The PDK used here is IHP SG13G2 with a modified .lib file: the timing, capacitance and power values were changed, while the .lef, .gds and wire RC files are unchanged. All results below are for the modified .lib, and differ from what the original PDK gives.

File: src/rtl/icache_refill_ctrl.sv
// icache_refill_ctrl: miss-handling controller for a 4-line direct-mapped
// instruction cache (128-byte lines, tag = pc[31:9], index = pc[8:7]).
// Owns tag/valid state, accepts one outstanding miss, issues a 32-beat burst
// read, streams returned words into the data array, then installs the line.
//
// Optional feature macro: ICACHE_CRITICAL_WORD_FIRST_EN
//   defined   : burst starts at the missing word, fill_word wraps 31->0
//   undefined : burst starts at word 0 of the line
//
// Ports
//   clk, rst_n            clock, async active-low reset
//   miss_req, miss_pc     fetch miss request (sampled in IDLE only)
//   inv_all               invalidate all lines
//   mem_req/mem_addr      burst read request, held until mem_gnt
//   mem_gnt               request accepted
//   mem_rvalid/mem_rdata  returned beats (gaps allowed)
//   fill_we/idx/word/data data-array write port
//   cache_tag, cache_v    per-line tag and valid
//   cache_load            one-cycle pulse: line installed or already present
//   busy                  refill in progress
module icache_refill_ctrl (
    input  logic             clk,
    input  logic             rst_n,
    input  logic             miss_req,
    input  logic [31:0]      miss_pc,
    input  logic             inv_all,
    output logic             mem_req,
    output logic [31:0]      mem_addr,
    input  logic             mem_gnt,
    input  logic             mem_rvalid,
    input  logic [31:0]      mem_rdata,
    output logic             fill_we,
    output logic [1:0]       fill_idx,
    output logic [4:0]       fill_word,
    output logic [31:0]      fill_data,
    output logic [3:0][22:0] cache_tag,
    output logic [3:0]       cache_v,
    output logic             cache_load,
    output logic             busy
);

    localparam int unsigned LINES  = 4;
    localparam int unsigned IDX_W  = 2;
    localparam int unsigned WORD_W = 5;
    localparam int unsigned TAG_W  = 23;
    localparam int unsigned XLEN   = 32;

    typedef enum logic [1:0] {S_IDLE, S_REQ, S_FILL, S_DONE} state_t;

    state_t                       r_state, w_state_nxt;
    logic [IDX_W-1:0]             r_idx, w_idx_nxt;
    logic [TAG_W-1:0]             r_tag, w_tag_nxt;
    logic [WORD_W-1:0]            r_start, w_start_nxt;
    logic [WORD_W-1:0]            r_beat, w_beat_nxt;
    logic                         r_stale, w_stale_nxt;
    logic                         r_mem_req, w_mem_req_nxt;
    logic [XLEN-1:0]              r_mem_addr, w_mem_addr_nxt;
    logic                         r_fill_we, w_fill_we_nxt;
    logic [WORD_W-1:0]            r_fill_word, w_fill_word_nxt;
    logic [XLEN-1:0]              r_fill_data, w_fill_data_nxt;
    logic [LINES-1:0][TAG_W-1:0]  r_tags, w_tags_nxt;
    logic [LINES-1:0]             r_v, w_v_nxt;
    logic                         r_load, w_load_nxt;
    logic                         r_busy;

    logic [IDX_W-1:0]             w_miss_idx;
    logic [TAG_W-1:0]             w_miss_tag;
    logic [WORD_W-1:0]            w_miss_start;
    logic [XLEN-1:0]              w_miss_addr;
    logic                         w_hit;
    logic                         w_unused_pc_bits;

    assign w_miss_idx       = miss_pc[8:7];
    assign w_miss_tag       = miss_pc[31:9];
    assign w_unused_pc_bits = ^miss_pc[6:0];

`ifdef ICACHE_CRITICAL_WORD_FIRST_EN
    assign w_miss_start = miss_pc[6:2];
    assign w_miss_addr  = {miss_pc[31:2], 2'b00};
`else
    assign w_miss_start = '0;
    assign w_miss_addr  = {miss_pc[31:7], 7'b0};
`endif

    // A simultaneous invalidate makes the line count as absent.
    assign w_hit = r_v[w_miss_idx] && (r_tags[w_miss_idx] == w_miss_tag) && !inv_all;

    // Next-state and next-output logic.
    always_comb begin
        w_state_nxt     = r_state;
        w_idx_nxt       = r_idx;
        w_tag_nxt       = r_tag;
        w_start_nxt     = r_start;
        w_beat_nxt      = r_beat;
        w_stale_nxt     = r_stale | (inv_all && (r_state != S_IDLE));
        w_mem_req_nxt   = r_mem_req;
        w_mem_addr_nxt  = r_mem_addr;
        w_fill_we_nxt   = 1'b0;
        w_fill_word_nxt = r_fill_word;
        w_fill_data_nxt = r_fill_data;
        w_tags_nxt      = r_tags;
        w_v_nxt         = inv_all ? '0 : r_v;
        w_load_nxt      = 1'b0;

        case (r_state)
            S_IDLE: begin
                if (miss_req) begin
                    if (w_hit) begin
                        w_load_nxt = 1'b1;
                    end else begin
                        w_idx_nxt             = w_miss_idx;
                        w_tag_nxt             = w_miss_tag;
                        w_start_nxt           = w_miss_start;
                        w_beat_nxt            = '0;
                        w_stale_nxt           = 1'b0;
                        w_v_nxt[w_miss_idx]   = 1'b0;
                        w_mem_req_nxt         = 1'b1;
                        w_mem_addr_nxt        = w_miss_addr;
                        w_state_nxt           = S_REQ;
                    end
                end
            end
            S_REQ: begin
                if (mem_gnt) begin
                    w_mem_req_nxt = 1'b0;
                    w_state_nxt   = S_FILL;
                end
            end
            S_FILL: begin
                if (mem_rvalid) begin
                    w_fill_we_nxt   = 1'b1;
                    w_fill_word_nxt = WORD_W'(r_start + r_beat);
                    w_fill_data_nxt = mem_rdata;
                    w_beat_nxt      = WORD_W'(r_beat + 5'd1);
                    if (r_beat == 5'd31) begin
                        w_state_nxt = S_DONE;
                    end
                end
            end
            S_DONE: begin
                // Stale or concurrently invalidated fills install the tag but stay invalid.
                w_tags_nxt[r_idx] = r_tag;
                if (!r_stale && !inv_all) begin
                    w_v_nxt[r_idx] = 1'b1;
                end
                w_load_nxt  = 1'b1;
                w_stale_nxt = 1'b0;
                w_state_nxt = S_IDLE;
            end
            default: begin
                w_state_nxt = S_IDLE;
            end
        endcase
    end

    // State and output registers.
    always_ff @(posedge clk or negedge rst_n) begin
        if (!rst_n) begin
            r_state     <= S_IDLE;
            r_idx       <= '0;
            r_tag       <= '0;
            r_start     <= '0;
            r_beat      <= '0;
            r_stale     <= 1'b0;
            r_mem_req   <= 1'b0;
            r_mem_addr  <= '0;
            r_fill_we   <= 1'b0;
            r_fill_word <= '0;
            r_fill_data <= '0;
            r_tags      <= '0;
            r_v         <= '0;
            r_load      <= 1'b0;
            r_busy      <= 1'b0;
        end else begin
            r_state     <= w_state_nxt;
            r_idx       <= w_idx_nxt;
            r_tag       <= w_tag_nxt;
            r_start     <= w_start_nxt;
            r_beat      <= w_beat_nxt;
            r_stale     <= w_stale_nxt;
            r_mem_req   <= w_mem_req_nxt;
            r_mem_addr  <= w_mem_addr_nxt;
            r_fill_we   <= w_fill_we_nxt;
            r_fill_word <= w_fill_word_nxt;
            r_fill_data <= w_fill_data_nxt;
            r_tags      <= w_tags_nxt;
            r_v         <= w_v_nxt;
            r_load      <= w_load_nxt;
            r_busy      <= (w_state_nxt != S_IDLE);
        end
    end

    assign mem_req    = r_mem_req;
    assign mem_addr   = r_mem_addr;
    assign fill_we    = r_fill_we;
    assign fill_idx   = r_idx;
    assign fill_word  = r_fill_word;
    assign fill_data  = r_fill_data;
    assign cache_tag  = r_tags;
    assign cache_v    = r_v;
    assign cache_load = r_load;
    assign busy       = r_busy;

endmodule
File: config.mk
export PLATFORM = ihp-sg13g2
export DESIGN_NAME = icache_refill_ctrl
export DESIGN_NICKNAME = d
export VERILOG_FILES = /design/src/rtl/icache_refill_ctrl.sv
export SDC_FILE = /design/constraint.sdc
export NUM_CORES = 1
export LEC_CHECK = 0
export ABC_AREA = 1
export CAP_MARGIN = 20
export CORE_MARGIN = 24
export CORE_UTILIZATION = 32
export CTS_BUF_LIST = sg13g2_buf_4 sg13g2_buf_8
export DETAILED_ROUTE_END_ITERATION = 10
export DONT_BUFFER_PORTS = 1
export LIB_FILES = /design/modified/sg13g2_stdcell_typ_1p20V_25C.lib
export PLACE_DENSITY = 0.58
export SYNTH_ARGS = -nofsm -noshare
export SYNTH_HDL_FRONTEND = slang
export SYNTH_SLANG_ARGS = --single-unit
File: constraint.sdc
create_clock -name clk -period 4.22 [get_ports clk]
set_input_delay 0.633 -clock clk [delete_from_list [all_inputs] [get_ports clk]]
set_output_delay 0.633 -clock clk [all_outputs]
set_load 0.02 [all_outputs]
File: ihp-sg13g2_excerpts/config.mk
# From ihp-sg13g2/config.mk (excerpt)
# A value set with ?= is a default, which the design's own settings replace.
export DONT_USE_CELLS += \
sg13g2_lgcp_1 \
sg13g2_sighold \
sg13g2_slgcp_1 \
sg13g2_dfrbp_2
export IO_PLACER_V ?= Metal2
export IO_PLACER_H ?= Metal3
export CORE_MARGIN ?= 17.5
export PLACE_DENSITY ?= 0.65
export MIN_ROUTING_LAYER    ?= Metal2
export MAX_ROUTING_LAYER    ?= Metal5
File: ihp-sg13g2_excerpts/tech.lef
# From ihp-sg13g2/lef/sg13g2_tech.lef (excerpt)
LAYER Metal1
  TYPE ROUTING ;
  DIRECTION HORIZONTAL ;
  PITCH 0.42 ;
  WIDTH 0.16 ;
END Metal1
LAYER Metal2
  TYPE ROUTING ;
  DIRECTION VERTICAL ;
  PITCH 0.48 ;
  WIDTH 0.20 ;
END Metal2
LAYER Metal3
  TYPE ROUTING ;
  DIRECTION HORIZONTAL ;
  PITCH 0.42 ;
  WIDTH 0.20 ;
END Metal3
LAYER Metal4
  TYPE ROUTING ;
  DIRECTION VERTICAL ;
  PITCH 0.48 ;
  WIDTH 0.20 ;
END Metal4
LAYER Metal5
  TYPE ROUTING ;
  DIRECTION HORIZONTAL ;
  PITCH 0.42 ;
  WIDTH 0.20 ;
END Metal5
# From ihp-sg13g2/lef/sg13g2_stdcell.lef (excerpt)
SITE CoreSite
  CLASS CORE ;
  SIZE 0.48 BY 3.78 ;
END CoreSite
File: ihp-sg13g2_excerpts/setRC.tcl
# From ihp-sg13g2/setRC.tcl (excerpt)
# Resistance in kohm and capacitance in pF, per um of wire. Final timing uses extracted values instead.
set_layer_rc -layer Metal2 -resistance 2.53519E-03 -capacitance 1.69121E-04
set_layer_rc -layer Metal3 -resistance 1.54329E-03 -capacitance 1.82832E-04
set_layer_rc -layer Metal4 -resistance 6.31424E-04 -capacitance 1.66454E-04
set_layer_rc -layer Metal5 -resistance 6.84051E-04 -capacitance 8.57431E-05
set_wire_rc -signal -resistance 2.07259E-03 -capacitance 1.73072E-04
set_wire_rc -clock -resistance 2.48603E-03 -capacitance 1.44812E-04
File: ihp-sg13g2_excerpts/modified/cells.lib
/* Modified .lib (not the original IHP SG13G2 values) */
/* An excerpt, not the whole library; the values are the modified ones that the flow read. It holds,
   for a selection of cell families, the type with the most instances after synthesis of run 1. It
   also covers part of the worst setup path after layout of run 1. Delay tables are given for some
   arcs of that path, cut to the rows and columns near its slews and loads. Of an arc's conditions,
   only those that set its delay on the path are kept. Further tables are examples, with their first
   few index points only. Everything else is left out. */
/* /design/modified/sg13g2_stdcell_typ_1p20V_25C.lib (modified) */
library (sg13g2_stdcell_typ_1p20V_25C) {
  delay_model : table_lookup;
  capacitive_load_unit (1,pf);
  leakage_power_unit : "1pW";
  time_unit : "1ns";
  voltage_unit : "1V";
  nom_voltage : 1.2;
  power_lut_template (POWER_7x7ds1) {
    variable_1 : input_transition_time;
    variable_2 : total_output_net_capacitance;
  }
  lu_table_template (TIMING_DELAY_7x7ds1) {
    variable_1 : input_net_transition;
    variable_2 : total_output_net_capacitance;
  }
  power_lut_template (passive_POWER_7x1ds1) {
    variable_1 : input_transition_time;
  }
  cell (sg13g2_a21oi_1) {
    area : 9.072;
    cell_leakage_power : 67.5414;
    pin (Y) {
      direction : "output";
      function : "!((A1*A2)+B1)";
      max_capacitance : 0.3;
      timing () {
        related_pin : "A1";
        timing_sense : negative_unate;
        timing_type : combinational;
        cell_rise (TIMING_DELAY_7x7ds1) {
          index_1 ("0.0186, 0.0966, 0.174");
          index_2 ("0.001, 0.0234, 0.039");
          values ( \
            "0.0717726, 0.273416, 0.411166", \
            "0.111151, 0.323078, 0.461477", \
            "0.132707, 0.364832, 0.504992" \
          );
        }
      }
    }
    pin (A1) {
      direction : "input";
      capacitance : 0.00235086;
    }
    pin (A2) {
      direction : "input";
      capacitance : 0.0023786;
    }
    pin (B1) {
      direction : "input";
      capacitance : 0.00224507;
    }
  }
  cell (sg13g2_and2_1) {
    area : 9.072;
    cell_leakage_power : 112.84;
    pin (X) {
      direction : "output";
      function : "(A*B)";
      max_capacitance : 0.3;
      timing () {
        related_pin : "A";
        timing_sense : positive_unate;
        timing_type : combinational;
        cell_rise (TIMING_DELAY_7x7ds1) {
          index_1 ("0.0186, 0.0966");
          index_2 ("0.001, 0.0234");
          values ( \
            "0.0590048, 0.120223", \
            "0.0876536, 0.149738" \
          );
        }
      }
    }
    pin (A) {
      direction : "input";
      capacitance : 0.00231373;
    }
    pin (B) {
      direction : "input";
      capacitance : 0.00230787;
    }
  }
  cell (sg13g2_buf_1) {
    area : 7.2576;
    cell_leakage_power : 77.2219;
    pin (X) {
      direction : "output";
      function : "A";
      max_capacitance : 0.3;
      timing () {
        related_pin : "A";
        timing_sense : positive_unate;
        timing_type : combinational;
        cell_rise (TIMING_DELAY_7x7ds1) {
          index_1 ("0.0966, 0.174");
          index_2 ("0.0648, 0.108, 0.18");
          values ( \
            "0.309687, 0.450478, 0.684656", \
            "0.334946, 0.475549, 0.710081" \
          );
        }
      }
    }
    pin (A) {
      direction : "input";
      capacitance : 0.00178808;
    }
  }
  cell (sg13g2_dfrbpq_1) {
    area : 48.9888;
    cell_leakage_power : 245.048;
    pin (Q) {
      direction : "output";
      function : "IQ";
      max_capacitance : 0.3;
      timing () {
        related_pin : "CLK";
        timing_sense : non_unate;
        timing_type : rising_edge;
        cell_rise (TIMING_DELAY_7x7ds1) {
          index_1 ("0.0186, 0.0966");
          index_2 ("0.001, 0.0234, 0.039");
          values ( \
            "0.236031, 0.33455, 0.399957", \
            "0.292763, 0.39215, 0.457732" \
          );
        }
      }
    }
    pin (CLK) {
      direction : "input";
      capacitance : 0.00202187;
      internal_power () {
        rise_power (passive_POWER_7x1ds1) {
          index_1 ("0.0186, 0.0966, 0.174");
          values ( \
            "0.0167911, 0.016204, 0.0162441" \
          );
        }
      }
    }
    pin (D) {
      direction : "input";
      capacitance : 0.00103632;
    }
    pin (RESET_B) {
      direction : "input";
      capacitance : 0.00371326;
    }
    ff (IQ,IQN) {
      clear : "RESET_B'";
      clocked_on : "CLK";
      next_state : "D";
    }
  }
  cell (sg13g2_inv_1) {
    area : 5.4432;
    cell_leakage_power : 42.2121;
    pin (Y) {
      direction : "output";
      function : "!(A)";
      max_capacitance : 0.3;
    }
    pin (A) {
      direction : "input";
      capacitance : 0.00272408;
    }
  }
  cell (sg13g2_inv_4) {
    area : 10.8864;
    pin (Y) {
      direction : "output";
      function : "!(A)";
      max_capacitance : 1.2;
      timing () {
        related_pin : "A";
        timing_sense : negative_unate;
        timing_type : combinational;
        cell_fall (TIMING_DELAY_7x7ds1) {
          index_1 ("0.0186, 0.0966");
          index_2 ("0.001, 0.0936, 0.156");
          values ( \
            "0.0151261, 0.0670663, 0.099457", \
            "0.0297417, 0.10944, 0.144676" \
          );
        }
      }
    }
    pin (A) {
      direction : "input";
      capacitance : 0.01066;
    }
  }
  cell (sg13g2_mux2_1) {
    area : 18.144;
    cell_leakage_power : 142.877;
    pin (X) {
      direction : "output";
      function : "(!S*A0)+(S*A1)";
      max_capacitance : 0.3;
      timing () {
        related_pin : "A0";
        timing_sense : positive_unate;
        timing_type : combinational;
        cell_rise (TIMING_DELAY_7x7ds1) {
          index_1 ("0.0186, 0.0966");
          index_2 ("0.001, 0.0234, 0.039");
          values ( \
            "0.115088, 0.217964, 0.282628", \
            "0.166823, 0.270183, 0.334988" \
          );
        }
      }
    }
    pin (A0) {
      direction : "input";
      capacitance : 0.00230786;
    }
    pin (A1) {
      direction : "input";
      capacitance : 0.00239423;
    }
    pin (S) {
      direction : "input";
      capacitance : 0.00419176;
    }
  }
  cell (sg13g2_nand2_1) {
    area : 7.2576;
    cell_leakage_power : 41.4353;
    pin (Y) {
      direction : "output";
      function : "!(A*B)";
      max_capacitance : 0.3;
      timing () {
        related_pin : "A";
        timing_sense : negative_unate;
        timing_type : combinational;
        cell_rise (TIMING_DELAY_7x7ds1) {
          index_1 ("0.0186, 0.0966");
          index_2 ("0.001, 0.0234");
          values ( \
            "0.0302149, 0.115524", \
            "0.0581284, 0.172252" \
          );
        }
      }
      internal_power () {
        related_pin : "B";
        rise_power (POWER_7x7ds1) {
          index_1 ("0.0186, 0.0966");
          index_2 ("0.001, 0.0234, 0.039");
          values ( \
            "0.00333758, 0.00359002, 0.00354779", \
            "0.00307656, 0.0033571, 0.003366" \
          );
        }
      }
    }
    pin (A) {
      direction : "input";
      capacitance : 0.00227988;
    }
    pin (B) {
      direction : "input";
      capacitance : 0.00235271;
    }
  }
  cell (sg13g2_nand2_2) {
    area : 10.8864;
    pin (Y) {
      direction : "output";
      function : "!(A*B)";
      max_capacitance : 0.6;
      timing () {
        related_pin : "A";
        timing_sense : negative_unate;
        timing_type : combinational;
        cell_fall (TIMING_DELAY_7x7ds1) {
          index_1 ("0.0186, 0.0966");
          index_2 ("0.001, 0.0468");
          values ( \
            "0.0369195, 0.170888", \
            "0.0647234, 0.225947" \
          );
        }
      }
    }
    pin (A) {
      direction : "input";
      capacitance : 0.00441738;
    }
    pin (B) {
      direction : "input";
      capacitance : 0.00451337;
    }
  }
  cell (sg13g2_nor2_1) {
    area : 7.2576;
    cell_leakage_power : 48.9249;
    pin (Y) {
      direction : "output";
      function : "!(A+B)";
      max_capacitance : 0.3;
    }
    pin (A) {
      direction : "input";
      capacitance : 0.00237173;
    }
    pin (B) {
      direction : "input";
      capacitance : 0.00227687;
    }
  }
  cell (sg13g2_nor2b_1) {
    area : 9.072;
    pin (Y) {
      direction : "output";
      function : "!(A+!B_N)";
      max_capacitance : 0.3;
      timing () {
        related_pin : "A";
        timing_sense : negative_unate;
        timing_type : combinational;
        cell_fall (TIMING_DELAY_7x7ds1) {
          index_1 ("0.3294, 0.6408");
          index_2 ("0.001, 0.0234");
          values ( \
            "0.0845739, 0.252825", \
            "0.107279, 0.345337" \
          );
        }
      }
    }
    pin (A) {
      direction : "input";
      capacitance : 0.00228031;
    }
    pin (B_N) {
      direction : "input";
      capacitance : 0.00176743;
    }
  }
  cell (sg13g2_o21ai_1) {
    area : 9.072;
    cell_leakage_power : 55.7216;
    pin (Y) {
      direction : "output";
      function : "!((A1+A2)*B1)";
      max_capacitance : 0.3;
      timing () {
        related_pin : "B1";
        timing_sense : negative_unate;
        timing_type : combinational;
        when : "(!A1 * A2)";
        cell_fall (TIMING_DELAY_7x7ds1) {
          index_1 ("0.0186, 0.0966, 0.174");
          index_2 ("0.001, 0.0234");
          values ( \
            "0.0345017, 0.141726", \
            "0.0579901, 0.186343", \
            "0.0704628, 0.224484" \
          );
        }
      }
      internal_power () {
        related_pin : "B1";
        rise_power (POWER_7x7ds1) {
          index_1 ("0.0186, 0.0966");
          index_2 ("0.001, 0.0234");
          values ( \
            "0.00169162, 0.0022046", \
            "0.00153842, 0.00196884" \
          );
        }
      }
    }
    pin (A1) {
      direction : "input";
      capacitance : 0.00337155;
    }
    pin (A2) {
      direction : "input";
      capacitance : 0.0033406;
    }
    pin (B1) {
      direction : "input";
      capacitance : 0.00320963;
    }
  }
  cell (sg13g2_or2_1) {
    area : 9.072;
    cell_leakage_power : 82.7244;
    pin (X) {
      direction : "output";
      function : "(A+B)";
      max_capacitance : 0.3;
      timing () {
        related_pin : "A";
        timing_sense : positive_unate;
        timing_type : combinational;
        cell_rise (TIMING_DELAY_7x7ds1) {
          index_1 ("0.0186, 0.0966");
          index_2 ("0.001, 0.0234");
          values ( \
            "0.045657, 0.0990962", \
            "0.0757596, 0.129623" \
          );
        }
      }
    }
    pin (A) {
      direction : "input";
      capacitance : 0.00234531;
    }
    pin (B) {
      direction : "input";
      capacitance : 0.00218226;
    }
  }
  cell (sg13g2_tielo) {
    area : 7.2576;
    cell_leakage_power : 39.9151;
    pin (L_LO) {
      direction : "output";
      function : "0";
    }
  }
  cell (sg13g2_xnor2_1) {
    area : 14.5152;
    cell_leakage_power : 157.761;
    pin (Y) {
      direction : "output";
      function : "!(A^B)";
      max_capacitance : 0.3;
      timing () {
        related_pin : "A";
        timing_sense : non_unate;
        timing_type : combinational;
        cell_rise (TIMING_DELAY_7x7ds1) {
          index_1 ("0.0186, 0.0966");
          index_2 ("0.001, 0.0234");
          values ( \
            "0.0674512, 0.231155", \
            "0.101603, 0.271043" \
          );
        }
      }
    }
    pin (A) {
      direction : "input";
      capacitance : 0.00449743;
    }
    pin (B) {
      direction : "input";
      capacitance : 0.00407065;
    }
  }
}
The following results are with the modified .lib, not the original.
; ---- Use of the excerpt's cells after synthesis of run 1
[synth_cell_usage]
columns = cell_type, n, total_area_um2
row1 = dfrbpq_1, 170, 8328.1
row2 = nand2_1, 153, 1110.4
row3 = o21ai_1, 88, 798.3
row4 = nor2_1, 78, 566.1
row5 = inv_1, 71, 386.5
row6 = a21oi_1, 43, 390.1
row7 = mux2_1, 32, 580.6
row8 = nand2_2, 31, 337.5
row9 = buf_1, 31, 225.0
row10 = nor2b_1, 27, 244.9
row11 = and2_1, 17, 154.2
row12 = xnor2_1, 12, 174.2
row13 = or2_1, 3, 27.2
row14 = inv_4, 2, 21.8
row15 = tielo, 1, 7.3
row16 = types not in the excerpt (16), 155, 2023.0
row17 = all cells, 914, 15375.2

; ---- Slew, load and delay along the final worst setup path of run 1
; Extracted parasitics: loads include the wires, and delays are computed at the effective capacitance, not at the whole load.
[layout_path_start]
path_kind = in2reg
port_arrival_ns = 0.6330
[layout_path_arcs]
columns = cell_type, arc, edge_in_out, wire_delay_in_ns, input_transition_ns, output_load_pF, cell_delay_ns
row1 = inv_4, A -> Y, rise -> fall, 0.0041, 0.0081, 0.0102, 0.0180
row2 = nand2_2, A -> Y, fall -> rise, 0.0000, 0.0113, 0.0471, 0.1099
row3 = buf_1, A -> X, rise -> rise, 0.0003, 0.1382, 0.0799, 0.3711
row4 = nor2b_1, A -> Y, rise -> fall, 0.0026, 0.3842, 0.0055, 0.1250
row5 = nor2_2, A -> Y, fall -> rise, 0.0000, 0.0971, 0.0100, 0.1138
row6 = nand2_2, A -> Y, rise -> fall, 0.0001, 0.0776, 0.0086, 0.0837
row7 = nand2_1, A -> Y, fall -> rise, 0.0001, 0.0672, 0.0027, 0.0554
row8 = nand2_1, A -> Y, rise -> fall, 0.0000, 0.0412, 0.0060, 0.0784
row9 = nor2_2, A -> Y, fall -> rise, 0.0001, 0.0641, 0.0051, 0.0813
row10 = nand2_1, B -> Y, rise -> fall, 0.0000, 0.0566, 0.0049, 0.0854
row11 = nor2_2, B -> Y, fall -> rise, 0.0000, 0.0686, 0.0103, 0.0937
row12 = nand2_2, B -> Y, rise -> fall, 0.0002, 0.0808, 0.0085, 0.0939
row13 = nor3_2, C -> Y, fall -> rise, 0.0001, 0.0592, 0.0054, 0.0968
row14 = nor2b_2, A -> Y, rise -> fall, 0.0000, 0.0924, 0.0118, 0.0708
row15 = buf_1, A -> X, fall -> fall, 0.0001, 0.0470, 0.0530, 0.2162
row16 = buf_1, A -> X, fall -> fall, 0.0032, 0.1969, 0.0431, 0.2472
row17 = buf_1, A -> X, fall -> fall, 0.0006, 0.1629, 0.0221, 0.1837
row18 = nand2_1, A -> Y, fall -> rise, 0.0002, 0.0920, 0.0058, 0.0806
row19 = o21ai_1, B1 -> Y, rise -> fall, 0.0000, 0.0618, 0.0034, 0.0600
[layout_capture]
arrival_ns = 2.9096
required_ns = 4.3696
path_slack_ns = 1.4600

The following results are with the modified .lib, not the original.
==> reports/metrics.csv, run 1 <==
stage,metric,value,unit
outcome,outcome,"finished, violations left",
outcome,failing_checks,max-fanout violations,
routing,via_per_inst,6.22,
sta,grt_setup_unrepaired,no,
logic_synthesis,synthesis.area_per_instance,16.8,um^2
die,fp.dieArea,71400,um^2
die,core.rowCount,57,
final_layout,sequential_cell_area,8330,um^2
clock_tree,tritoncts,done,
final_layout,final_cells,980,
pwr,p_total,8.32,mW
logic_synthesis,ys_ff_latch,170,
global_routing,grt_first_pass_wirelength,53.7,mm
pwr,p_int,6.52,mW
pwr,p_seq_share,68.5,%
critical_path,worstSetupEndpointType,flop,
routing,metal2_length,18.8,mm
routing,wirelength,37.6,mm
sta,maximum_frequency_from_static_timing_analysis,0.362,GHz
clock_tree,root_buffer,sg13g2_buf_8,
hold_path,worst_hold_class,in2reg,
sta,timing.clock.skew,0.0139,ns
sta,max_slew_margin,75.1,%
routing,1st_iter_drt_viols,298,
sta,fin_tns_setup,0,ns
critical_path,critical_path.max_stage_delay,0.37,ns
sta,finalHoldViolations,0,
logic_synthesis,post-synth-top-count-cell,sg13g2_dfrbpq_1,
routing,metal4RoutedLength,581,um
clock_tree,clk_pin_slew,0.03,ns
die,well_tap_count,0,
die,core,47200,um^2
logic_synthesis,leading_post_synthesis_cells_by_cell_area,"sg13g2_dfrbpq_1 54%, sg13g2_nand2_1 7.2%, sg13g2_o21ai_1 5.2%",
clock_tree,cts_setup_buffers,0,
sta,setup_viol,0,
logic_synthesis,synth_warnings,1,
clock_tree,cts_repair_resize_count,0,
clock_tree,cts_sinks,170,
final_layout,multiInputGateArea,5870,um^2
sta,slew_viol_final,0,
pwr,combinationalPowerShare,15.2,%
hold_path,min_delay_path_depth,2,
logic_synthesis,synth_ff_type,sg13g2_dfrbpq_1,
routing,route.antenna.remaining_nets,0,
global_routing,grt_antenna_before_repair,0,
critical_path,cp_slowest_cell,sg13g2_buf_1,
clock_tree,cts.path.max_buffers,3,
logic_synthesis,synth.cell_area,15400,um^2
pwr,sw_frac_of_total,21.6,%
global_routing,grt_usage,6.89,%
final_layout,num-fill-cells,3043,
global_routing,gr-total-overflow,0,
routing,metal3_length,18.3,mm
critical_path,timing.critical_path.from_type,input port,
critical_path,critical_path_required,4.37,ns
routing,route.vias.total,6098,
placed_design,hpwl_after_detailed_placement,29.3,mm
final_layout,area_grow_syn2layout,5.68,%
critical_path,crit_path_cell_trace,inv_4 -> nand2_2 -> buf_1 -> nor2b_1 -> nor2_2 -> nand2_2 -> nand2_1 -> nand2_1 -> nor2_2 -> nand2_1 -> nor2_2 -> nand2_2 -> nor3_2 -> nor2b_2 -> buf_1 -> buf_1 -> buf_1 -> nand2_1 -> o21ai_1,
placed_design,post_placement_cell_count,921,
die,io-pin-count,241,
logic_synthesis,yosys.cell_types.count,31,
critical_path,setup.worst_path.class,in2reg,
final_layout,insertedDiodeCount,0,
logic_synthesis,synthDominantAreaCellType,sg13g2_dfrbpq_1,
final_layout,post_route_cells_drive_above_1_share,16.8,%
routing,drt_pass1_iterations,4,
clock_tree,number_of_hold_buffers_added_after_cts,0,
clock_tree,numCtsBuffers,49,
placed_design,postPlaceCellArea,15000,um^2
placed_design,finalWeightedCongestion,0.586,
die,initial_core_util,32.6,%
clock_tree,clkLatencyLatePin,0.35,ns
pwr,maximum_vdd_drop,4970,uV
die,die_width,267,um
final_layout,num-nets-final,1042,
routing,top_signal_layer_used,Metal4,
critical_path,worst-endpoint-arrival,2.91,ns
logic_synthesis,synth_largest_type_area_fraction,54.2,%
routing,drc,0,
logic_synthesis,synth_seq_area_share,54.2,%
logic_synthesis,synth.cells.most_frequent,"170 x sg13g2_dfrbpq_1, 153 x sg13g2_nand2_1, 88 x sg13g2_o21ai_1",
critical_path,worstRegToRegCells,15,
pwr,p_switching,1.80,mW
final_layout,finalInstanceArea,16200,um^2
sta,fanout_violations,1,
pwr,clkPwrFrac,16.3,%
flow_run,timing.max_cap.violations,0,
die,die_y,267,um
pwr,cellLeakagePower,1360,nW
sta,max_slew.worst_pin.slew,0.625,ns
placed_design,placement.io_buffers,0,
sta,time_the_worst_path_needs_with_i_o_delays_and_setup,2.76,ns
global_routing,first_global_vias,6278,
clock_tree,ctsHtreeMaxLevel,5,
pwr,power.density_cell_area,512,nW/um^2
critical_path,critical_path.max_fanout,19,
global_routing,maximum_number_of_pins_on_one_net_before_global_route_repair,171,
routing,detail_route.wl_per_cell,38.4,um
sta,share_of_the_cycle_needed_by_the_critical_path_after_routing,65.4,%
logic_synthesis,syn_inst_count,914,
-- power by group through the flow --
stage	combinational [mW]	clock [mW]	sequential (mW)
6_report	1.26	1.36	5.70
5_1_grt	1.41	1.45	5.80
4_1_cts	1.27	1.38	5.74
3_5_place_dp	1.28	0	5.76
3_3_place_gp	1.24	0	5.77
2_1_floorplan	1.12	0	5.47
-- layout make-up --
type	count	share of cell area (%)
tie	7	0.313
clock buffer	49	7.11
timing repair buffer	51	2.28
inverter	75	2.60
clock inverter	10	0.335
sequential	170	51.3
multi-input combinational	618	36.1
-- per-stage QoR --
step	hold WS, ns	utilization (%)	worst slack, ns
4_1_cts	0.395	34.5	1.39
3_5_place_dp	0.426	31.9	1.04
5_1_grt	0.391	34.5	1.16
2_1_floorplan	0.404	-	2.10
3_3_place_gp	0.437	31.9	1.04
6_report	0.422	34.5	1.46
-- state kept, by name, indices dropped and copies added (netlist names) --
| register | flops |
|---|---|
| mem_addr | 1 |
| r_beat | 5 |
| r_tag | 23 |
| mem_req | 1 |
| fill_we | 1 |
| cache_v | 4 |
| r_state | 2 |
| busy | 1 |
| fill_data | 32 |
| fill_idx | 1 |
| cache_tag | 92 |
| fill_word | 5 |
| r_stale | 1 |
| cache_load | 1 |
-- logic make-up (layout without fill, tap and decap cells) --
logic type | count (synthesis) | after routing | synth area share, %
xor gates and xnor gates | 14 | 14 | 1.32
other | 1 | 7 | 0.0472
AOI/OAI and AO/OA | 136 | 136 | 8.18
muxes | 32 | 32 | 3.78
buffers and inverters | 125 | 185 | 7.64
DFF | 170 | 170 | 54.2
and+or+nand+nor | 436 | 436 | 24.9
-- worst max-delay path, delay by kind of cell --
| family | cells | cell delay (ns) |
|---|---|---|
| buf+inv | 5 | 1.04 |
| compound gates | 1 | 0.06 |
| simple gates | 13 | 1.16 |
-- path summary, 6_finish.rpt --
kind | start | to | slack (ns)
worst max-delay path | miss_pc[8] | r_tag[12]$_DFFE_PN0P_ | 1.46
worst min-delay path | miss_pc[14] | r_tag[5]$_DFFE_PN0P_ | 0.42
worst max register to register | cache_tag[19]$_DFFE_PN0P_ | r_tag[12]$_DFFE_PN0P_ | 1.67
worst min register to register | r_beat[2]$_DFFE_PN0P_ | fill_word[2]$_DFFE_PN0P_ | 0.45
max in group asynchronous | rst_n | r_tag[4]$_DFFE_PN0P_ | 3.59
min in group asynchronous | rst_n | fill_word[0]$_DFFE_PN0P_ | 0.45
-- layout by cell type, fill, tap and decap left out, types with 32 or more instances in the layout --
cell type,Yosys,layout
sg13g2_buf_8,14,49
sg13g2_o21ai_1,88,88
sg13g2_dfrbpq_1,170,170
sg13g2_nor2_1,78,78
sg13g2_inv_1,71,81
sg13g2_a21oi_1,43,43
sg13g2_mux2_1,32,32
sg13g2_nand2_1,153,153
sg13g2_nor2_2,48,48
sg13g2_buf_1,31,51
-- metal layers --
| metal | up-vias | track usage (%) |
|---|---|---|
| Metal5 | - | 0 |
| Metal4 | 0 | 0.00597 |
| Metal3 | 95 | 12.1 |
| Metal2 | 2836 | 15.8 |
| Metal1 | 3167 | - |
Power figures use the tool's default switching activity.
==> inputs of run 2 (changes only) <==
--- a/config.mk
+++ b/config.mk
@@ -5,7 +5,7 @@
 export SDC_FILE = /design/constraint.sdc
 export NUM_CORES = 1
 export LEC_CHECK = 0
-export ABC_AREA = 1
+export ABC_AREA = 0
 export CAP_MARGIN = 20
 export CORE_MARGIN = 24
 export CORE_UTILIZATION = 32
==> constraint.sdc (replaced) <==
create_clock -name clk -period 2.6 [get_ports clk]
set_input_delay 0.39 -clock clk [delete_from_list [all_inputs] [get_ports clk]]
set_output_delay 0.39 -clock clk [all_outputs]
set_load 0.02 [all_outputs]
The following results are with the modified .lib, not the original.
==> run 2 against run 1 <==
  * The flow still finishes with violations (max-fanout violations)
  * Sequential power rose by 58%
  * Combinational power rose by 110%
  * Sequential cell count did not move
  * Power rose by 66%
  * Global-route usage fell by 0.10 points
  * Register-to-register slack got worse by 1.5 ns
  * Worst hold slack got worse by 0.28 ns
  * Area after synthesis fell by 8.2%
  * Synthesized cell count fell by 38%
  * Clock skew fell by 0.0051 ns
  * Highest routed layer unchanged
==> reports/metrics.csv, run 2 <==
stage,metric,value,unit,change
final_layout,largest_register_ff_count,92,,unchanged
pwr,p_switching,2.71,mW,was 1.80 mW
pwr,clkPwrFrac,15.9,%,was 16.3%
die,core,42800,um^2,"was 47,200 um^2"
die,die_y,258,um,was 267 um
logic_synthesis,leading_post_synthesis_cells_by_cell_area,"sg13g2_dfrbpq_1 59%, sg13g2_mux2_1 23%, sg13g2_mux4_1 3.0%",,"was sg13g2_dfrbpq_1 54%, sg13g2_nand2_1 7.2%, sg13g2_o21ai_1 5.2%"
pwr,p_seq_share,65.0,%,was 68.5%
critical_path,setup.worst_path.class,reg2reg,,was in2reg
routing,via_per_inst,7.19,,was 6.22
global_routing,grt_antenna_before_repair,0,,unchanged
placed_design,finalWeightedCongestion,0.592,,was 0.586
sta,fanout_violations,1,,unchanged
pwr,combinationalPowerShare,19.1,%,was 15.2%
clock_tree,cts.path.max_buffers,3,,unchanged
sta,fin_tns_setup,0,ns,unchanged
logic_synthesis,synth.cell_area,14100,um^2,"was 15,400 um^2"
placed_design,post_placement_cell_count,604,,was 921
die,initial_core_util,33.0,%,was 32.6%
logic_synthesis,synthesis.area_per_instance,24.8,um^2,was 16.8 um^2
clock_tree,cts_sinks,170,,unchanged
placed_design,hpwl_after_detailed_placement,26.5,mm,was 29.3 mm
global_routing,first_global_vias,5086,,"was 6,278"
logic_synthesis,synth_ff_type,sg13g2_dfrbpq_1,,unchanged
placed_design,postPlaceCellArea,14100,um^2,"was 15,000 um^2"
routing,wirelength,34.7,mm,was 37.6 mm
sta,slew_viol_final,0,,unchanged
hold_path,min_from,inv_all,,was miss_pc[14]
critical_path,worstRegToRegCells,10,,was 15
clock_tree,ctsHtreeMaxLevel,5,,unchanged
logic_synthesis,synthDominantAreaCellType,sg13g2_dfrbpq_1,,unchanged
logic_synthesis,synth.cells.most_frequent,"176 x sg13g2_mux2_1, 170 x sg13g2_dfrbpq_1, 33 x sg13g2_buf_1",,"was 170 x sg13g2_dfrbpq_1, 153 x sg13g2_nand2_1, 88 x sg13g2_o21ai_1"
critical_path,crit-reg2reg-capture,r_tag[7]$_DFFE_PN0P_,,was r_tag[12]$_DFFE_PN0P_
routing,drt_pass1_iterations,4,,unchanged
logic_synthesis,synth_xor_area_share,2.06,%,was 1.32%
logic_synthesis,post-synth-top-count-cell,sg13g2_mux2_1,,was sg13g2_dfrbpq_1
sta,setup_viol,0,,unchanged
pwr,p_total,13.8,mW,was 8.32 mW
pwr,sw_frac_of_total,19.6,%,was 21.6%
critical_path,worst-endpoint-arrival,2.57,ns,was 2.91 ns
die,die_width,258,um,was 267 um
critical_path,r2r_slack,0.18,ns,was 1.67 ns
clock_tree,clk_pin_slew,0.03,ns,about the same
logic_synthesis,syn_inst_count,570,,was 914
sta,maximum_frequency_from_static_timing_analysis,0.414,GHz,
routing,drc,0,,unchanged
die,well_tap_count,0,,unchanged
critical_path,rr_startpoint,cache_tag[87]$_DFFE_PN0P_,,was cache_tag[19]$_DFFE_PN0P_
pwr,cellLeakagePower,1230,nW,was 1360 nW
logic_synthesis,yosys.cell_types.count,33,,was 31
critical_path,critical_path.max_fanout,3,,was 19
placed_design,placement.io_buffers,0,,unchanged
hold_path,worst_hold_class,in2reg,,unchanged
global_routing,gr-total-overflow,0,,unchanged
sta,max_slew.worst_pin.slew,0.450,ns,was 0.625 ns
die,core.rowCount,54,,was 57
clock_tree,root_buffer,sg13g2_buf_8,,unchanged
critical_path,worstSetupEndpointType,flop,,unchanged
routing,route.vias.total,4795,,"was 6,098"
logic_synthesis,synth_warnings,1,,unchanged
logic_synthesis,synth_seq_area_share,59.0,%,was 54.2%
sta,share_of_the_cycle_needed_by_the_critical_path_after_routing,93.0,%,
die,fp.dieArea,66600,um^2,"was 71,400 um^2"
clock_tree,tritoncts,done,,unchanged
final_layout,insertedDiodeCount,0,,unchanged
flow_run,timing.max_cap.violations,0,,unchanged
pwr,maximum_vdd_drop,9550,uV,was 4970 uV
global_routing,grt_first_pass_wirelength,48.1,mm,was 53.7 mm
sta,finalHoldViolations,0,,unchanged
logic_synthesis,synth_simple_gate_area_share,5.75,%,was 24.9%
pwr,p_int,11.1,mW,was 6.52 mW
clock_tree,numCtsBuffers,49,,unchanged
routing,route.antenna.remaining_nets,0,,unchanged
final_layout,mostFrequentLayoutCells,"176 x sg13g2_mux2_1, 170 x sg13g2_dfrbpq_1, 66 x sg13g2_buf_1, 54 x sg13g2_buf_8, 28 x sg13g2_inv_1",,"was 170 x sg13g2_dfrbpq_1, 153 x sg13g2_nand2_1, 88 x sg13g2_o21ai_1, 81 x sg13g2_inv_1, 78 x sg13g2_nor2_1"
logic_synthesis,ys_ff_latch,170,,unchanged
final_layout,post_route_cells_drive_above_1_share,9.30,%,was 16.8%
critical_path,timing.critical_path.from_type,flop,,was input port
logic_synthesis,mux_share_of_post_synthesis_cell_area,25.6,%,was 3.78%
final_layout,finalInstanceArea,15500,um^2,"was 16,200 um^2"
final_layout,layout.cells.most_common,sg13g2_mux2_1,,was sg13g2_dfrbpq_1
sta,time_the_worst_path_needs_with_i_o_delays_and_setup,2.42,ns,
logic_synthesis,dominant_combinational_cell_family_by_area_after_synthesis,multiplexers,,was simple AND/OR/NAND/NOR gates
final_layout,num-nets-final,729,,"was 1,042"
final_layout,area_grow_syn2layout,9.88,%,was 5.68%
global_routing,grt_usage,6.79,%,was 6.89%
routing,1st_iter_drt_viols,299,,was 298
logic_synthesis,synth-compound-area-share,2.96,%,was 8.18%
final_layout,final_core_util,36.2,%,was 34.5%
routing,detail_route.wl_per_cell,52.0,um,was 38.4 um
final_layout,final_cells,667,,was 980
sta,max_slew_margin,82.1,%,was 75.1%
clock_tree,number_of_hold_buffers_added_after_cts,0,,unchanged
hold_path,min_delay_path_depth,1,,was 2
outcome,failing_checks,max-fanout violations,,unchanged
global_routing,maximum_number_of_pins_on_one_net_before_global_route_repair,171,,unchanged
die,io-pin-count,241,,unchanged
hold_path,hold_path_sink,cache_v[3]$_DFF_PN0_,,was r_tag[5]$_DFFE_PN0P_
sta,timing.clock.skew,0.00872,ns,was 0.0139 ns
pwr,power.density_cell_area,892,nW/um^2,was 512 nW/um^2
critical_path,critical_path_required,2.76,ns,was 4.37 ns
clock_tree,clkLatencyLatePin,0.34,ns,was 0.35 ns
sta,grt_setup_unrepaired,yes,,was no
logic_synthesis,synth_largest_type_area_fraction,59.0,%,was 54.2%
outcome,outcome,"finished, violations left",,unchanged
[run 2: logic make-up after synthesis]
family,after synthesis
flops,170
other cells,1
buf+inv,62
simple gates,89
compound gates,41
xor+xnor,20
mux,187
[run 2: worst max path at each step]
| stage | depth (start not counted) | from | to |
|---|---|---|---|
| floorplan | 11 | miss_pc[8] | fill_idx[0]$_DFFE_PN0P_ |
| global placement | 9 | miss_pc[8] | r_beat[3]$_DFFE_PN0P_ |
| detailed placement | 9 | miss_pc[7] | r_beat[0]$_DFFE_PN0P_ |
| CTS | 9 | cache_tag[87]$_DFFE_PN0P_ | r_tag[6]$_DFFE_PN0P_ |
| global route | 10 | cache_tag[64]$_DFFE_PN0P_ | r_tag[7]$_DFFE_PN0P_ |
| finish | 10 | cache_tag[87]$_DFFE_PN0P_ | r_tag[7]$_DFFE_PN0P_ |
[run 2: worst max-delay path, stage by stage (launching register included)]
cell             delay, ns
sg13g2_dfrbpq_1       0.26
sg13g2_mux4_1         0.29
sg13g2_xor2_1         0.19
sg13g2_nor4_2         0.28
sg13g2_nand4_1        0.20
sg13g2_buf_2          0.14
sg13g2_nor4_2         0.22
sg13g2_a21oi_2        0.20
sg13g2_buf_8          0.14
sg13g2_buf_2          0.11
sg13g2_mux2_1         0.20
[run 2: routing by layer]
layer   routed length [um]  global-route usage, %
Metal2               17400                   15.7
Metal3               16900                   11.8
Metal4                 380                 0.0524
Metal5                   0                      0
[run 2: power groups by stage]
stage          Combinational, mW  Sequential [mW]  Clock (mW)
6_report                    2.64             8.99        2.20
5_1_grt                     2.82             9.13        2.34
4_1_cts                     2.60             9.02        2.22
3_5_place_dp                2.57             9.07           0
3_3_place_gp                2.54             9.04           0
2_1_floorplan               2.02             8.84           0
[run 2: layout make-up]
cell class | instances | area (um^2)
Clock buffer | 49 | 1160
Timing Repair Buffer | 76 | 684
Clock inverter | 10 | 54.4
Sequential cell | 170 | 8330
Inverter | 18 | 98.0
Multi-Input combinational cell | 337 | 5130
Tie cell | 7 | 50.8
Fill cell | 2598 | 27300
[run 2: repair_timing]
item / CTS / global route
setup buffers: 2 / 2
endpoints found under the setup margin: 31 / 31
resized for setup: 0 / 16
pin swaps: 1 / 6
[run 2: stage by stage]
stage / hold WS, ns / setup WS, ns
global route: 0.111 / -0.0490
finish: 0.146 / 0.183
global placement: 0.441 / -0.154
floorplan: 0.407 / 0.357
CTS: 0.126 / 0.0170
detailed placement: 0.441 / -0.315
==> inputs of run 3 (changes only) <==
==> constraint.sdc (replaced) <==
create_clock -name clk -period 2.8 [get_ports clk]
set_input_delay 0.42 -clock clk [delete_from_list [all_inputs] [get_ports clk]]
set_output_delay 0.42 -clock clk [all_outputs]
set_load 0.02 [all_outputs]
The following results are with the modified .lib, not the original.
==> run 3 against run 2 <==
  * The flow still finishes with violations (max-fanout violations)
  * Maximum frequency shrank 4.0%
  * Non-clock buffer count shrank 14
  * Via count shrank 2.9%
==> reports/metrics.csv, run 3 (synthesized netlist as in run 2, its figures left out) <==
stage,metric,value,unit,change
placed_design,finalWeightedCongestion,0.591,,was 0.592
sta,fanout_violations,1,,unchanged
sta,max_slew_margin,58.6,%,was 82.1%
final_layout,mostFrequentLayoutCells,"176 x sg13g2_mux2_1, 170 x sg13g2_dfrbpq_1, 57 x sg13g2_buf_1, 49 x sg13g2_buf_8, 28 x sg13g2_inv_1",,"was 176 x sg13g2_mux2_1, 170 x sg13g2_dfrbpq_1, 66 x sg13g2_buf_1, 54 x sg13g2_buf_8, 28 x sg13g2_inv_1"
critical_path,worstRegToRegCells,9,,was 10
critical_path,setup.worst_path.class,reg2reg,,unchanged
die,core,42800,um^2,unchanged
outcome,failing_checks,max-fanout violations,,unchanged
sta,grt_setup_unrepaired,no,,was yes
critical_path,worstSetupEndpointType,flop,,unchanged
pwr,maximum_vdd_drop,4890,uV,was 9550 uV
outcome,outcome,"finished, violations left",,unchanged
die,io-pin-count,241,,unchanged
routing,drc,0,,unchanged
placed_design,placement.io_buffers,0,,unchanged
routing,1st_iter_drt_viols,300,,was 299
final_layout,post_route_cells_drive_above_1_share,8.73,%,was 9.30%
sta,finalHoldViolations,0,,unchanged
pwr,p_switching,2.47,mW,was 2.71 mW
sta,slew_viol_final,0,,unchanged
die,fp.dieArea,66600,um^2,unchanged
routing,detail_route.wl_per_cell,52.6,um,was 52.0 um
global_routing,gr-total-overflow,0,,unchanged
final_layout,insertedDiodeCount,0,,unchanged
die,initial_core_util,33.0,%,unchanged
hold_path,min_delay_path_depth,1,,unchanged
pwr,power.density_cell_area,832,nW/um^2,was 892 nW/um^2
final_layout,num-fill-cells,2584,,"was 2,598"
die,die_width,258,um,unchanged
flow_run,timing.max_cap.violations,0,,unchanged
pwr,sw_frac_of_total,19.4,%,was 19.6%
sta,timing.clock.skew,0.00735,ns,was 0.00872 ns
die,core.rowCount,54,,unchanged
clock_tree,cts_sinks,170,,unchanged
clock_tree,cts.path.max_buffers,3,,unchanged
die,die_y,258,um,unchanged
critical_path,critical_path.max_fanout,6,,was 3
pwr,combinationalPowerShare,17.7,%,was 19.1%
global_routing,grt_antenna_before_repair,0,,unchanged
sta,time_the_worst_path_needs_with_i_o_delays_and_setup,2.52,ns,was 2.42 ns
final_layout,num-nets-final,715,,was 729
critical_path,worst-endpoint-arrival,2.67,ns,was 2.57 ns
placed_design,hpwl_after_detailed_placement,26.2,mm,was 26.5 mm
routing,via_per_inst,7.13,,was 7.19
clock_tree,clkLatencyLatePin,0.35,ns,was 0.34 ns
global_routing,maximum_number_of_pins_on_one_net_before_global_route_repair,171,,unchanged
hold_path,worst_hold_class,in2reg,,unchanged
clock_tree,clk_pin_slew,0.03,ns,about the same
sta,worst_hold_slack,0.177,ns,was 0.146 ns
routing,route.antenna.remaining_nets,0,,unchanged
pwr,p_seq_share,66.4,%,was 65.0%
final_layout,layout.cells.most_common,sg13g2_mux2_1,,unchanged
clock_tree,numCtsBuffers,49,,unchanged
die,well_tap_count,0,,unchanged
sta,setup_viol,0,,unchanged
pwr,cellLeakagePower,1240,nW,was 1230 nW
critical_path,timing.critical_path.from_type,flop,,unchanged
sta,max_slew.worst_pin.slew,1.04,ns,was 0.450 ns
global_routing,grt_first_pass_wirelength,47.6,mm,was 48.1 mm
final_layout,area_grow_syn2layout,8.28,%,was 9.88%
clock_tree,ctsHtreeMaxLevel,5,,unchanged
routing,wirelength,34.3,mm,was 34.7 mm
pwr,p_int,10.2,mW,was 11.1 mW
pwr,clkPwrFrac,15.9,%,about the same
routing,route.vias.total,4658,,"was 4,795"
final_layout,final_core_util,35.7,%,was 36.2%
global_routing,first_global_vias,5043,,"was 5,086"
final_layout,largest_register_ff_count,92,,unchanged
clock_tree,root_buffer,sg13g2_buf_8,,unchanged
clock_tree,tritoncts,done,,unchanged
sta,maximum_frequency_from_static_timing_analysis,0.397,GHz,was 0.414 GHz
global_routing,grt_usage,6.75,%,was 6.79%
clock_tree,cts_repair_resize_count,0,,unchanged
sta,share_of_the_cycle_needed_by_the_critical_path_after_routing,89.9,%,was 93.0%
routing,drt_pass1_iterations,4,,unchanged
critical_path,critical_path_required,2.96,ns,was 2.76 ns
## run 3: cell types whose count changed in the layout (fill, tap and decap cells not counted)
cell           change
sg13g2_buf_8       -5
sg13g2_buf_16      -1
sg13g2_buf_2       +2
sg13g2_buf_4       -1
sg13g2_buf_1       -9
## run 3: what timing repair did
| item | 4_1_cts | 5_1_grt |
|---|---|---|
| setup buffers | 0 | 3 |
| setup endpoints to repair | 0 | 27 |
| hold buffers | 0 | 0 |
## run 3: per-layer routing
layer	wire, um	GRT usage, %	up-vias
Metal3	17000	11.7	77
Metal1	-	-	2305
Metal2	17000	15.6	2274
Metal4	383	0.0131	2
Metal5	2	0	-
## run 3: cell type report
class | count | area [um^2] | share of cell area (%)
sequential | 170 | 8330 | 54.5
multi-input combinational | 337 | 5130 | 33.6
clock buffer | 49 | 1160 | 7.57
timing repair buffer | 62 | 459 | 3.00
inverter | 18 | 98.0 | 0.641
clock inverter | 10 | 54.4 | 0.356
tie | 7 | 50.8 | 0.333
## run 3: metrics by stage
step | power, mW | std cells | area, um^2 | TNS [ns] | setup slack (ns)
3_3_place_gp | 10.7 | 591 | 14000 | -0.0954 | -0.0226
2_1_floorplan | 10.1 | 576 | 14200 | 0 | 0.527
5_1_grt | 13.1 | 653 | 15300 | 0 | 0.0946
6_report | 12.7 | 653 | 15300 | 0 | 0.282
4_1_cts | 12.8 | 650 | 15300 | 0 | 0.0506
3_5_place_dp | 10.8 | 591 | 14000 | -3.07 | -0.166
## run 3: worst paths after layout
kind | end | startpoint | slack [ns]
worst max-delay path | r_tag[19]$_DFFE_PN0P_ | cache_tag[73]$_DFFE_PN0P_ | 0.28
worst min-delay path | cache_v[3]$_DFF_PN0_ | inv_all | 0.18
worst max register to register | r_tag[19]$_DFFE_PN0P_ | cache_tag[73]$_DFFE_PN0P_ | 0.28
worst min register to register | r_beat[4]$_DFFE_PN0P_ | r_beat[4]$_DFFE_PN0P_ | 0.45
max in group asynchronous | fill_data[12]$_DFFE_PN0P_ | rst_n | 2.43
min in group asynchronous | cache_tag[36]$_DFFE_PN0P_ | rst_n | 0.23
## run 3: power groups by stage
stage / sequential, mW / combinational, mW / clock, mW
after floorplan: 8.21 / 1.88 / 0
after global placement: 8.49 / 2.21 / 0
after detailed placement: 8.52 / 2.25 / 0
after CTS: 8.48 / 2.26 / 2.06
after global routing: 8.58 / 2.40 / 2.16
final: 8.44 / 2.25 / 2.02
## run 3: critical path: stages (launching register included)
cell and delay (ns):
sg13g2_dfrbpq_1 0.36, sg13g2_mux4_1 0.36, sg13g2_xor2_1 0.16, sg13g2_nor2_1 0.13, sg13g2_nand4_1 0.28, sg13g2_nor4_2 0.25, sg13g2_a21oi_2 0.17, sg13g2_buf_2 0.15
sg13g2_buf_1 0.20, sg13g2_mux2_1 0.27
